[config.mk]
export PLATFORM = asap7
export DESIGN_NAME = msx_wait_ctrl
export DESIGN_NICKNAME = d
export VERILOG_FILES = /design/src/rtl/msx_wait_ctrl_pkg.sv /design/src/rtl/msx_wait_counter.sv /design/src/rtl/msx_wait_ctrl.sv
export SDC_FILE = /design/constraint.sdc
export NUM_CORES = 1
export LEC_CHECK = 0
export ABC_AREA = 1
export BUFFER_PORTS_ARGS = -buffer_cell BUFx2_ASAP7_75t_R
export CORE_UTILIZATION = 35
export CORNER = TC
export DETAILED_ROUTE_END_ITERATION = 7
export GPL_TIMING_DRIVEN = 0
export PLACE_DENSITY = 0.54
export SKIP_CTS_REPAIR_TIMING = 1
export SLEW_MARGIN = 25
export SYNTH_ARGS = -nofsm -noshare
export SYNTH_HDL_FRONTEND = slang
export SYNTH_SLANG_ARGS = --single-unit
[constraint.sdc]
# times in ps, capacitances in fF
create_clock -name clk -period 230 [get_ports clk]
set_input_delay 23 -clock clk [delete_from_list [all_inputs] [get_ports clk]]
set_output_delay 23 -clock clk [all_outputs]
set_load 5 [all_outputs]
[src/rtl/msx_wait_ctrl_pkg.sv]
// Shared definitions for the MSX Z80 wait-state controller:
// FSM state encodings and default wait counts.
package msx_wait_ctrl_pkg;

  typedef enum logic [1:0] {
    ST_IDLE = 2'd0,
    ST_WAIT = 2'd1,
    ST_HOLD = 2'd2
  } wait_state_t;

  localparam int DEF_M1_WAITS = 1;
  localparam int DEF_IO_WAITS = 2;
  localparam int DEF_CNT_W    = 4;

endpackage

[src/rtl/msx_wait_counter.sv]
// Saturating down-counter used to time the /WAIT low window.
// Loads a value, decrements on request and stops at zero.
module msx_wait_counter #(
  parameter int CNT_W = 4
) (
  input  logic             clk,
  input  logic             rst,
  input  logic             load,
  input  logic [CNT_W-1:0] load_val,
  input  logic             dec,
  output logic             zero
);

  logic [CNT_W-1:0] count;

  always_ff @(posedge clk or posedge rst) begin
    if (rst)
      count <= '0;
    else if (load)
      count <= load_val;
    else if (dec && count != '0)
      count <= count - 1'b1;
  end

  assign zero = (count == '0);

endmodule

[src/rtl/msx_wait_ctrl.sv]
// Z80 /WAIT sequencer: inserts M1_WAITS waits per opcode fetch and, when
// MSX_WAIT_IO_EN is defined, IO_WAITS waits per I/O cycle.
module msx_wait_ctrl
  import msx_wait_ctrl_pkg::*;
#(
  parameter int M1_WAITS = DEF_M1_WAITS,
  parameter int IO_WAITS = DEF_IO_WAITS,
  parameter int CNT_W    = DEF_CNT_W
) (
  input  logic clk,
  input  logic rst,
  input  logic n_m1,
  input  logic n_mreq,
  input  logic n_iorq,
  output logic n_wait,
  output logic busy
);

  if (M1_WAITS >= 2**CNT_W || IO_WAITS >= 2**CNT_W) begin : g_bad_cfg
    $error("msx_wait_ctrl: wait count does not fit in CNT_W bits");
  end

  localparam logic [CNT_W-1:0] M1_N = CNT_W'(M1_WAITS);

  wait_state_t      state, state_nx;
  logic             n_wait_nx, busy_nx;
  logic             load, dec, cnt_zero;
  logic [CNT_W-1:0] sel_n;
  logic             trig_m1, trig_io;

  assign trig_m1 = !n_m1 && !n_mreq;

`ifdef MSX_WAIT_IO_EN
  localparam logic [CNT_W-1:0] IO_N = CNT_W'(IO_WAITS);
  assign trig_io = n_m1 && !n_iorq;
`else
  assign trig_io = 1'b0;
`endif

  always_comb begin
    state_nx  = state;
    n_wait_nx = 1'b1;
    load      = 1'b0;
    dec       = 1'b0;
    sel_n     = M1_N;
`ifdef MSX_WAIT_IO_EN
    if (!trig_m1) sel_n = IO_N;
`endif
    unique case (state)
      ST_IDLE: begin
        // Intack and plain memory cycles fall through both triggers.
        if (trig_m1 || trig_io) begin
          if (sel_n != '0) begin
            state_nx  = ST_WAIT;
            n_wait_nx = 1'b0;
            load      = 1'b1;
          end else begin
            state_nx  = ST_HOLD;
          end
        end
      end
      ST_WAIT: begin
        if (!cnt_zero) begin
          dec       = 1'b1;
          n_wait_nx = 1'b0;
        end else begin
          state_nx  = ST_HOLD;
        end
      end
      ST_HOLD: begin
        if (n_mreq && n_iorq) state_nx = ST_IDLE;
      end
      default: state_nx = ST_IDLE;
    endcase
    busy_nx = (state_nx != ST_IDLE);
  end

  always_ff @(posedge clk or posedge rst) begin
    if (rst) begin
      state  <= ST_IDLE;
      n_wait <= 1'b1;
      busy   <= 1'b0;
    end else begin
      state  <= state_nx;
      n_wait <= n_wait_nx;
      busy   <= busy_nx;
    end
  end

  msx_wait_counter #(.CNT_W(CNT_W)) u_cnt (
    .clk      (clk),
    .rst      (rst),
    .load     (load),
    .load_val (sel_n - 1'b1),
    .dec      (dec),
    .zero     (cnt_zero)
  );

endmodule

# After elaboration in Yosys (flattened, before gate mapping)
# Index checks and enable logic that the tools add are counted.
[classes]
add_sub_neg = 1
n_eq_ne = 2
n_mux = 13
n_reduce_logical = 10
[ops]
columns = ["operator", "count"]
rows = [
  ["4-bit two-way mux", 2],
  ["1-bit two-way mux", 6],
  ["2-bit two-way mux", 3],
  ["2-bit one-hot mux with 3 select lines", 1],
  ["4-bit zero test", 1],
  ["2-bit nonzero test", 2],
  ["4-bit nonzero test", 1],
  ["4-bit by 1-bit subtractor with 4-bit output, second input constant", 1],
  ["1-bit logical AND", 3],
  ["2-bit by 1-bit equality test with 1-bit output, second input constant", 1],
  ["2-bit equality test, second input constant", 1],
  ["1-bit zero test", 2],
  ["2-bit zero test", 1],
  ["1-bit one-hot mux with 2 select lines", 1],
]
[word_totals]
regBits = 8
in_bits = 5
output_inout_bits = 2
word_cells = 30

# Depth between registers and ports, before layout
# Gate-level depths: netlist of run 1.
[logic_depth]
ltp_word = 6
depth_mapped = 5
ltp_nobuf = 5

# Modules after synthesis
# A second synthesis of run 1 with hierarchy kept.
[unflattened]
hier_cells = 66
area_unflattened_um2 = 8.471
[by_module_without_submodules]
columns = ["module", "n_inst", "cells_each", "area_each_um2", "seq_area_each_um2"]
rows = [
  ["msx_wait_counter", 1, 40, 4.972, 1.516],
  ["msx_wait_ctrl", 1, 26, 3.499, 1.516],
]

# Least setup slack after synthesis of run 1
# Ideal clock, no wire load.
[synth_path]
path_kind = "reg-to-reg"
from = "reg u_cnt.count[0]"
to = "reg u_cnt.count[0]"
setup_time_ps = 22.7
t_arrival_ps = 158.5
required_time_ps = 207.3
setup_slack_ps = 48.7
stages_incl_launch_ff = 5
path_buffers = 0
period_less_slack_ps = 181.3
path_cell_list = "DFFASRHQNx1 AND2x2 NAND2x1 NAND2x1 AOI21x1"
[synth_via]
elab_chain_len = 5
word_cells_on_any_way = 9
classes_between = "add/sub (1); mux (4); reduce/logical (4)"
[synth_lines]
columns = ["item", "line", "source"]
rows = [
  ["start, declared", "msx_wait_counter.sv:14", "logic [CNT_W-1:0] count;"],
  ["start signal, assigned", "msx_wait_counter.sv:20", "count <= load_val;"],
  ["start signal, assigned", "msx_wait_counter.sv:22", "count <= count - 1'b1;"],
  ["parallel branches: the longest is 5 deep, another holds 4-bit by 1-bit subtractor with 4-bit output", "--", ""],
]
# Several ways; the timed one is not identified. The select of a mux whose other input is x is not followed.
# A chain may end at the register's enable or synchronous reset.

# Final worst setup path of run 1
[layout_path]
from = "reg u_cnt.count[1]"
to = "reg u_cnt.count[2]"
# Same word-level chain as after synthesis.

==> reports/qor.csv, run 1 <==
metric,value,unit
status,"finished, final reports clean",
wl_m2,36,um
synth.area.top_cells,"DFFASRHQNx1 42%, NOR2x1 11%, NAND2x2 8.2%",
rsz0062_at_grt,false,
power_frac_seq,33.5,%
place.gp.congestion,0.471,
maxSlewHeadroom,78.2,%
place_ws,37.5,ps
area_growth,27.6,%
synth-seq-cells,8,
ant_nets,0,
hold_viol_final,0,
synth.largest_area_cell,DFFASRHQNx1,
nNetsFinal,76,
hpwlAfterDp,77.7,um
portBuffers,6,
ctsLongestPathBuffers,2,
dieArea,42.5,um^2
core_area,19.4,um^2
grtUsageTotal,3.30,%
critical_path_class,flop to flop,
cp.arrival,211,ps
totalWireLength,93,um
intPower,122,uW
cts-root-buf,BUFx2,
clk_latency,37,ps
cp-end-kind,flop,
finalSetupViolations,0,
via_per_inst,4.23,
path_clk_slew,15,ps
htreeDepth,1,
cts.sinks,8,
setup_tns,0,ps
post_drt_wl_per_cell,0.921,um
finalMaxSlewViolations,0,
grt_pass1_vias,416,
grt_max_degree,9,
required,251,ps
drive_gt1_share,31.9,%
numCtsBuffers,3,
final_area,9.11,um^2
rows,16,
p_per_area,26300,nW/um^2
drcViolationCount,0,
dpl_cell_area,8.82,um^2
leakagePower,5.27,nW
cp_slowest_cell,DFFASRHQNx1,
hold_class,input pin to asynchronous set/reset pin,
syn_avg_cell_area,0.137,um^2
skew,1.76,ps
dr.pass1.iters,1,
grt_pass1_wl,168,um
wl_m4,6,um
worst_pin_slew,69.7,ps
vdd_drop_max,5320,uV
post-route-util,47.1,%
synth_area,7.14,um^2
ys_types,15,
dr.first_iter.drc_count,0,
fmax,5280,MHz
cts_tree,done,
crit_family,flip-flops,
start_util,36.9,%
worstPathCellList,AND2x2 > NAND2x1 > OAI21x1 > NOR2x1,
yosys.area.top_type_share,42.4,%
worst_path_largest_cell_delay,80,ps
routed-via-count,427,
n_antenna_cell,0,
swShare,49.0,%
ios,7,
drv_cap,0,
crit_fanout,5,
worst_slack,40.5,ps
cp-start-kind,flop,
yosysWarnings,1,
wl_m3,43,um
syn_inst,52,
die_w,6.52,um
post-route-period-util,82.4,%
fin_crit,190,ps
grt_overflow,0,
pwr-share-comb,55.3,%
crit_buf_inv,0,
p_sw,118,uW
fp.dieH,6.52,um
p_clk_share,11.1,%
seq_area_frac_synth,42.4,%
[metal layers]
layer	part of all wire, %	up-vias	track usage, %
M1	-	179	-
M2	39	225	6.73
M3	46	14	5.85
M4	6.5	9	1.30
M5	6.5	0	2.56
M6	0	0	0
M7	0	-	0
[flip-flops by register name, summed over array words and instances, names as in the netlist]
register	count
u_cnt.count	4
n_wait	1
busy	1
state	2
[logic make-up after synthesis]
family / count (synthesis) / share of synthesized area [%]
DFF: 8 / 42.4
AOI/OAI and AO/OA: 7 / 11.4
other: 1 / 0.612
buffers and inverters: 11 / 7.96
and+or+nand+nor: 25 / 37.6
[Yosys cell counts]
library cell / count
AOI21x1: 5
NAND2x2: 4
OAI21x1: 2
AND2x2: 2
AND2x4: 1
INVx4: 1
NAND2x1: 6
NOR3x1: 1
NOR2x2: 1
TIEHIx1: 1
NOR2x1: 9
INVx1: 7
DFFASRHQNx1: 8
NAND3x1: 1
INVx2: 3
[per-stage QoR]
step	hold WS [ps]	total power [mW]	cells
5_1_grt	16.2	0.251	101
3_5_place_dp	41.1	0.215	97
2_1_floorplan	19.2	0.199	59
4_1_cts	-1.92	0.242	100
3_3_place_gp	41.2	0.215	97
6_report	14.8	0.240	101
[power groups by stage]
stage / sequential, mW / clock, mW / combinational (mW)
after detailed placement: 0.0816 / 0 / 0.134
final: 0.0805 / 0.0267 / 0.133
after floorplan: 0.0800 / 0 / 0.119
after CTS: 0.0807 / 0.0275 / 0.134
after global placement: 0.0814 / 0 / 0.133
after global routing: 0.0822 / 0.0288 / 0.140
[final timing paths]
check | from | end | slack [ps] | cells past startpoint
max reg2reg | u_cnt.count[1] | u_cnt.count[2] | 40 | 4
max | u_cnt.count[1] | u_cnt.count[2] | 40 | 4
max in group asynchronous | rst | n_wait | 175 | 3
min reg2reg | u_cnt.count[3] | u_cnt.count[3] | 72 | 1
min | rst | busy | 15 | 3
min in group clk | n_m1 | u_cnt.count[1] | 31 | 5
[area by class of cell]
class | instances | area, um^2
clock buffer | 3 | 0.219
fill | 118 | 10.2
inverter | 11 | 0.569
multi-input combinational | 32 | 3.50
sequential | 8 | 3.03
tap | 32 | 0.933
tie | 8 | 0.350
timing repair buffer | 7 | 0.510
[placed cells by master (no fill, tap or decap)]
cell         count
AOI21x1          5
OAI21x1          2
DFFASRHQNx1      8
NOR3x1           1
NAND3x1          1
AND2x4           1
NAND2x1          6
INVx4            1
TIEHIx1          8
AND2x2           2
NOR2x1           9
NAND2x2          4
INVx2            3
BUFx2           10
INVx1            7
NOR2x2           1
[worst min-delay path: cells and delay by family]
kind                   cells  cell delay [ps]
buffers and inverters      3               61
Power figures use the tool's default switching activity.
==> run 2: changes to the inputs <==
==> constraint.sdc (replaced) <==
# times in ps, capacitances in fF
create_clock -name clk -period 190 [get_ports clk]
set_input_delay 19 -clock clk [delete_from_list [all_inputs] [get_ports clk]]
set_output_delay 19 -clock clk [all_outputs]
set_load 5 [all_outputs]
==> run 2 against run 1 <==
Against the previous run: sequential share of layout area decreased by 1.9 points; sequential power increased by 13%; register-to-register slack got worse by 35 ps; highest routed layer unchanged; combinational power increased by 44%; maximum frequency increased by 2.6%; critical path depth increased by 2; critical endpoint is now busy; via count increased by 5.4%; worst setup slack got worse by 35 ps; largest power group unchanged.
==> reports/qor.csv, run 2 (synthesized netlist as in run 1, its figures left out) <==
metric,value,unit,change
status,"finished, final reports clean",,
dpl.cell_count,97,,unchanged
cp_slowest_cell,DFFASRHQNx1,,
cp-start-kind,flop,,
crit_fanout,3,,-2
cpMostUsedCell,NAND2x2,,
ant_nets,0,,unchanged
portBuffers,6,,unchanged
fillCellCount,113,,-4.2%
required,211,ps,-40 ps
path_clk_slew,15,ps,about the same
core_area,19.4,um^2,unchanged
top_regs,"u_cnt.count: 4 flops, state: 2 flops",,
die_w,6.52,um,unchanged
final_cell_mix,"10 x BUFx2, 9 x NOR2x1, 8 x DFFASRHQNx1, 8 x TIEHIx1",,
finalMaxSlewViolations,0,,unchanged
area_growth,35.1,%,
cp-end-kind,flop,,
place_ws,-2.53,ps,-40.0 ps
instances_no_fill,107,,+5.9%
post-route-period-util,97.2,%,+15 points
drive_gt1_share,38.7,%,+6.8 points
grtUsageTotal,3.30,%,unchanged
worst_pin_slew,70.0,ps,+0.257 ps
totalWireLength,99,um,+6.5%
grt_overflow,0,,unchanged
final_area,9.65,um^2,+5.9%
finalSetupViolations,0,,unchanged
cts_tree,done,,
hold_viol_final,0,,unchanged
dpl_cell_area,8.82,um^2,unchanged
critical_path_class,flop to flop,,
via_per_inst,4.21,,-0.52%
htreeDepth,1,,unchanged
leakagePower,6.09,nW,+16%
crit_family,simple AND/OR/NAND/NOR gates,,
ios,7,,unchanged
post_drt_wl_per_cell,0.925,um,+0.48%
cts.sinks,8,,unchanged
grt_pass1_vias,416,,unchanged
crit_buf_inv,2,,+2
start_util,36.9,%,unchanged
numCtsBuffers,3,,unchanged
dieArea,42.5,um^2,unchanged
hpwlAfterDp,77.7,um,unchanged
final_common_cell,BUFx2,,
maxSlewHeadroom,78.1,%,-0.080 points
fmax,5410,MHz,+2.6%
dr.pass1.iters,1,,unchanged
grt_max_degree,9,,unchanged
cp.arrival,206,ps,-4 ps
hold_class,input pin to asynchronous set/reset pin,,
grt_pass1_wl,168,um,unchanged
skew,1.80,ps,+0.0305 ps
n_antenna_cell,0,,unchanged
rows,16,,unchanged
vdd_drop_max,6710,uV,+26%
place.gp.congestion,0.471,,unchanged
worst_slack,5.28,ps,-35.2 ps
p_per_area,32500,nW/um^2,+24%
drv_cap,0,,unchanged
drcViolationCount,0,,unchanged
clk_latency,37,ps,about the same
ctsLongestPathBuffers,2,,unchanged
rsz0062_at_grt,true,,
cts-root-buf,BUFx2,,
fin_crit,185,ps,-4.81 ps
dr.first_iter.drc_count,0,,unchanged
worst_path_largest_cell_delay,63,ps,-18 ps
routed-via-count,450,,+5.4%
nNetsFinal,82,,+7.9%
largest_register,u_cnt.count,,
worstPathCellList,BUFx3 > AND2x4 > NAND2x2 > INVx4 > NOR2x2 > NAND2x2,,
largest_register_ffs,4,,unchanged
fp.dieH,6.52,um,unchanged
-- run 2: cell count changes in the layout (fill, tap and decap cells not counted) --
cell / previous run / this run
INVx2: 3 / 4
BUFx3: 0 / 6
INVx1: 7 / 6
-- run 2: layout make-up --
type,count,area [um^2],area share [%]
multi-input cells,32,3.50,36.3
flip-flops and latches,8,3.03,31.4
repair buffers,13,1.04,10.7
well taps,32,0.933,9.67
inverters,11,0.583,6.04
tie cells,8,0.350,3.63
clock buffers,3,0.219,2.27
-- run 2: final timing paths --
kind / start / end / slack (ps) / depth (start not counted)
setup / recovery: state[0] / busy / 5 / 6
hold / removal: rst / busy / 11 / 3
setup reg to reg: state[0] / busy / 5 / 6
hold reg to reg: u_cnt.count[3] / u_cnt.count[3] / 72 / 1
max in group asynchronous: rst / n_wait / 139 / 3
min in group clk: n_m1 / u_cnt.count[0] / 27 / 5
-- run 2: worst reg2reg max path: cells and delay by family, from the launching register on --
kind                   cells  stage delay (ps)
AND/OR/NAND/NOR            4               66
buffers and inverters      2               41
flip-flops                 1               63
-- run 2: layer usage --
| metal | routed length [um] | global-route usage, % | vias to the layer above | part of all wire [%] |
|---|---|---|---|---|
| M1 | - | - | 191 | - |
| M2 | 38 | 6.73 | 236 | 38 |
| M3 | 48 | 5.85 | 14 | 48 |
| M4 | 7 | 1.30 | 9 | 7.1 |
| M5 | 5 | 2.56 | 0 | 5.1 |
| M6 | 0 | 0 | 0 | 0 |
| M7 | 0 | 0 | - | 0 |
-- run 2: power by group --
group	internal, mW	switching, mW
sequential	0.0730	0.0176
combinational	0.0773	0.114
clock	0.0161	0.0164
-- run 2: metrics by stage --
stage	TNS, ps	hold slack [ps]	util, %	total power, mW
finish	0	10.7	49.8	0.314
global route	-1.02	12.2	49.8	0.328
CTS	-0.285	-5.92	46.7	0.293
detailed placement	-2.53	37.1	45.6	0.260
floorplan	0	15.2	-	0.241
global placement	-3.32	37.2	45.6	0.260
==> run 3: changes to the inputs <==
--- a/config.mk
+++ b/config.mk
@@ -7,13 +7,15 @@
 export LEC_CHECK = 0
 export ABC_AREA = 1
 export BUFFER_PORTS_ARGS = -buffer_cell BUFx2_ASAP7_75t_R
+export CELL_PAD_IN_SITES_DETAIL_PLACEMENT = 0
+export CELL_PAD_IN_SITES_GLOBAL_PLACEMENT = 2
 export CORE_UTILIZATION = 35
 export CORNER = TC
 export DETAILED_ROUTE_END_ITERATION = 7
 export GPL_TIMING_DRIVEN = 0
-export PLACE_DENSITY = 0.54
+export PLACE_DENSITY = 0.74
 export SKIP_CTS_REPAIR_TIMING = 1
-export SLEW_MARGIN = 25
+export SLEW_MARGIN = 20
 export SYNTH_ARGS = -nofsm -noshare
 export SYNTH_HDL_FRONTEND = slang
 export SYNTH_SLANG_ARGS = --single-unit
==> run 3 against run 2 <==
Against the previous run: count of clock-buffer cells in the layout is the same; die area unchanged; critical path type unchanged; first-iteration DRC count up 7; utilization up 0.60 points; clock skew up 0.15 ps; critical endpoint is now u_cnt.count[0].
==> reports/qor.csv, run 3 (synthesized netlist as in run 1, its figures left out) <==
metric,value,unit,change
status,"finished, final reports clean",,
start_util,36.9,%,unchanged
maxSlewHeadroom,76.9,%,-1.2 points
multi_input_comb_area,3.56,um^2,+1.7%
required,210,ps,-2 ps
wl_m4,6,um,-14%
ctsLongestPathBuffers,2,,unchanged
n_antenna_cell,0,,unchanged
clk_latency,37,ps,about the same
top_regs,"u_cnt.count: 4 flops, state: 2 flops",,
ios,7,,unchanged
cp-end-kind,flop,,
hold_ws,11.4,ps,+0.765 ps
grtUsageTotal,3.68,%,+0.38 points
wl_m3,55,um,+15%
htreeDepth,1,,unchanged
rr_startpoint,u_cnt.count[2],,
p_per_area,33300,nW/um^2,+2.5%
path_clk_slew,16,ps,about the same
skew,1.95,ps,+0.150 ps
fp.dieH,6.52,um,unchanged
dr.pass1.iters,2,,+1
hold_viol_final,0,,unchanged
drcViolationCount,0,,unchanged
area_growth,36.7,%,
fillCellCount,123,,+8.8%
final_cell_mix,"10 x BUFx2, 8 x NOR2x1, 8 x DFFASRHQNx1, 8 x TIEHIx1",,
fmax,5430,MHz,+0.27%
fin_crit,184,ps,-0.490 ps
leakagePower,6.28,nW,+3.1%
finalSetupViolations,0,,unchanged
crit_fanout,3,,unchanged
critical_path_class,flop to flop,,
grt_pass1_wl,181,um,+7.7%
core_area,19.4,um^2,unchanged
rrSetupSlack,6,ps,about the same
cts.sinks,8,,unchanged
largest_register,u_cnt.count,,
wl_m2,44,um,+16%
via_per_inst,4.26,,+1.3%
place.gp.congestion,0.478,,+1.5%
final_common_cell,BUFx2,,
die_w,6.52,um,unchanged
p_total,326,uW,+3.7%
rr_worst_depth,5,,-1
cp-startpoint,u_cnt.count[2],,
routed-via-count,456,,+1.3%
seq_area,3.03,um^2,unchanged
dieArea,42.5,um^2,unchanged
nNetsFinal,82,,unchanged
post-route-period-util,97.0,%,-0.26 points
cts_tree,done,,
cp-start-kind,flop,,
drv_cap,0,,unchanged
dr.first_iter.drc_count,7,,+7
drive_gt1_share,40.0,%,+1.3 points
cp.arrival,204,ps,-2 ps
hpwlAfterDp,85,um,+9.4%
rows,16,,unchanged
grt_overflow,0,,unchanged
numCtsBuffers,3,,unchanged
vdd_drop_max,8070,uV,+20%
portBuffers,6,,unchanged
ant_nets,0,,unchanged
largest_register_ffs,4,,unchanged
grt_pass1_vias,410,,-1.4%
grt_max_degree,9,,unchanged
totalWireLength,111,um,+12%
finalMaxSlewViolations,0,,unchanged
worst_pin_slew,73.8,ps,+3.80 ps
hold_class,input pin to asynchronous set/reset pin,,
post_drt_wl_per_cell,1.04,um,+12%
cts-root-buf,BUFx2,,
worstReg2RegEnd,u_cnt.count[0],,
==> run 3: power by group <==
| part | leakage, nW | internal [mW] | switching [mW] | total [mW] |
|---|---|---|---|---|
| Clock | 0.205 | 0.0161 | 0.0168 | 0.0329 |
| Sequential | 1.31 | 0.0730 | 0.0214 | 0.0944 |
| Combinational | 4.77 | 0.0834 | 0.115 | 0.198 |
==> run 3: through the flow <==
stage / utilization [%] / TNS (ps) / std cells / instance area (um^2) / setup WS, ps
2_1_floorplan: - / 0 / 59 / 7.45 / 8.74
3_3_place_gp: 45.6 / -2.83 / 97 / 8.82 / -1.85
3_5_place_dp: 45.6 / -3.42 / 97 / 8.82 / -1.84
4_1_cts: 46.7 / -3.86 / 100 / 9.04 / -2.87
5_1_grt: 50.5 / -0.402 / 107 / 9.77 / -0.402
6_report: 50.5 / 0 / 107 / 9.77 / 5.77
==> run 3: cell type report <==
cell class	count	share of cell area, %
timing repair buffer	13	11.2
tie	8	3.58
inverter	11	5.97
tap	32	9.55
sequential	8	31.0
multi-input combinational	32	36.4
clock buffer	3	2.24
==> run 3: how the worst max path moves through the flow <==
stage / to / slack (ps) / cells after the start
floorplan: u_cnt.count[0] / 9 / 4
CTS: u_cnt.count[2] / -3 / 4
detailed placement: u_cnt.count[0] / -2 / 4
global placement: u_cnt.count[0] / -2 / 4
global route: u_cnt.count[1] / -0.4 / 5
finish: u_cnt.count[0] / 6 / 5
==> run 3: per-layer routing <==
| metal | GRT usage, % | up-vias | share of wire [%] |
|---|---|---|---|
| M2 | 7.80 | 243 | 40 |
| M7 | 0 | - | 0 |
| M4 | 1.30 | 8 | 5.4 |
| M5 | 2.77 | 0 | 4.5 |
| M3 | 6.46 | 14 | 50 |
| M1 | - | 191 | - |
| M6 | 0 | 0 | 0 |
==> run 3: critical path, stage by stage, from the launching register on <==
cell and delay [ps]:
DFFASRHQNx1 78, NAND2x2 26, INVx2 13, NAND2x1 22, NAND2x1 14, AOI21x1 13
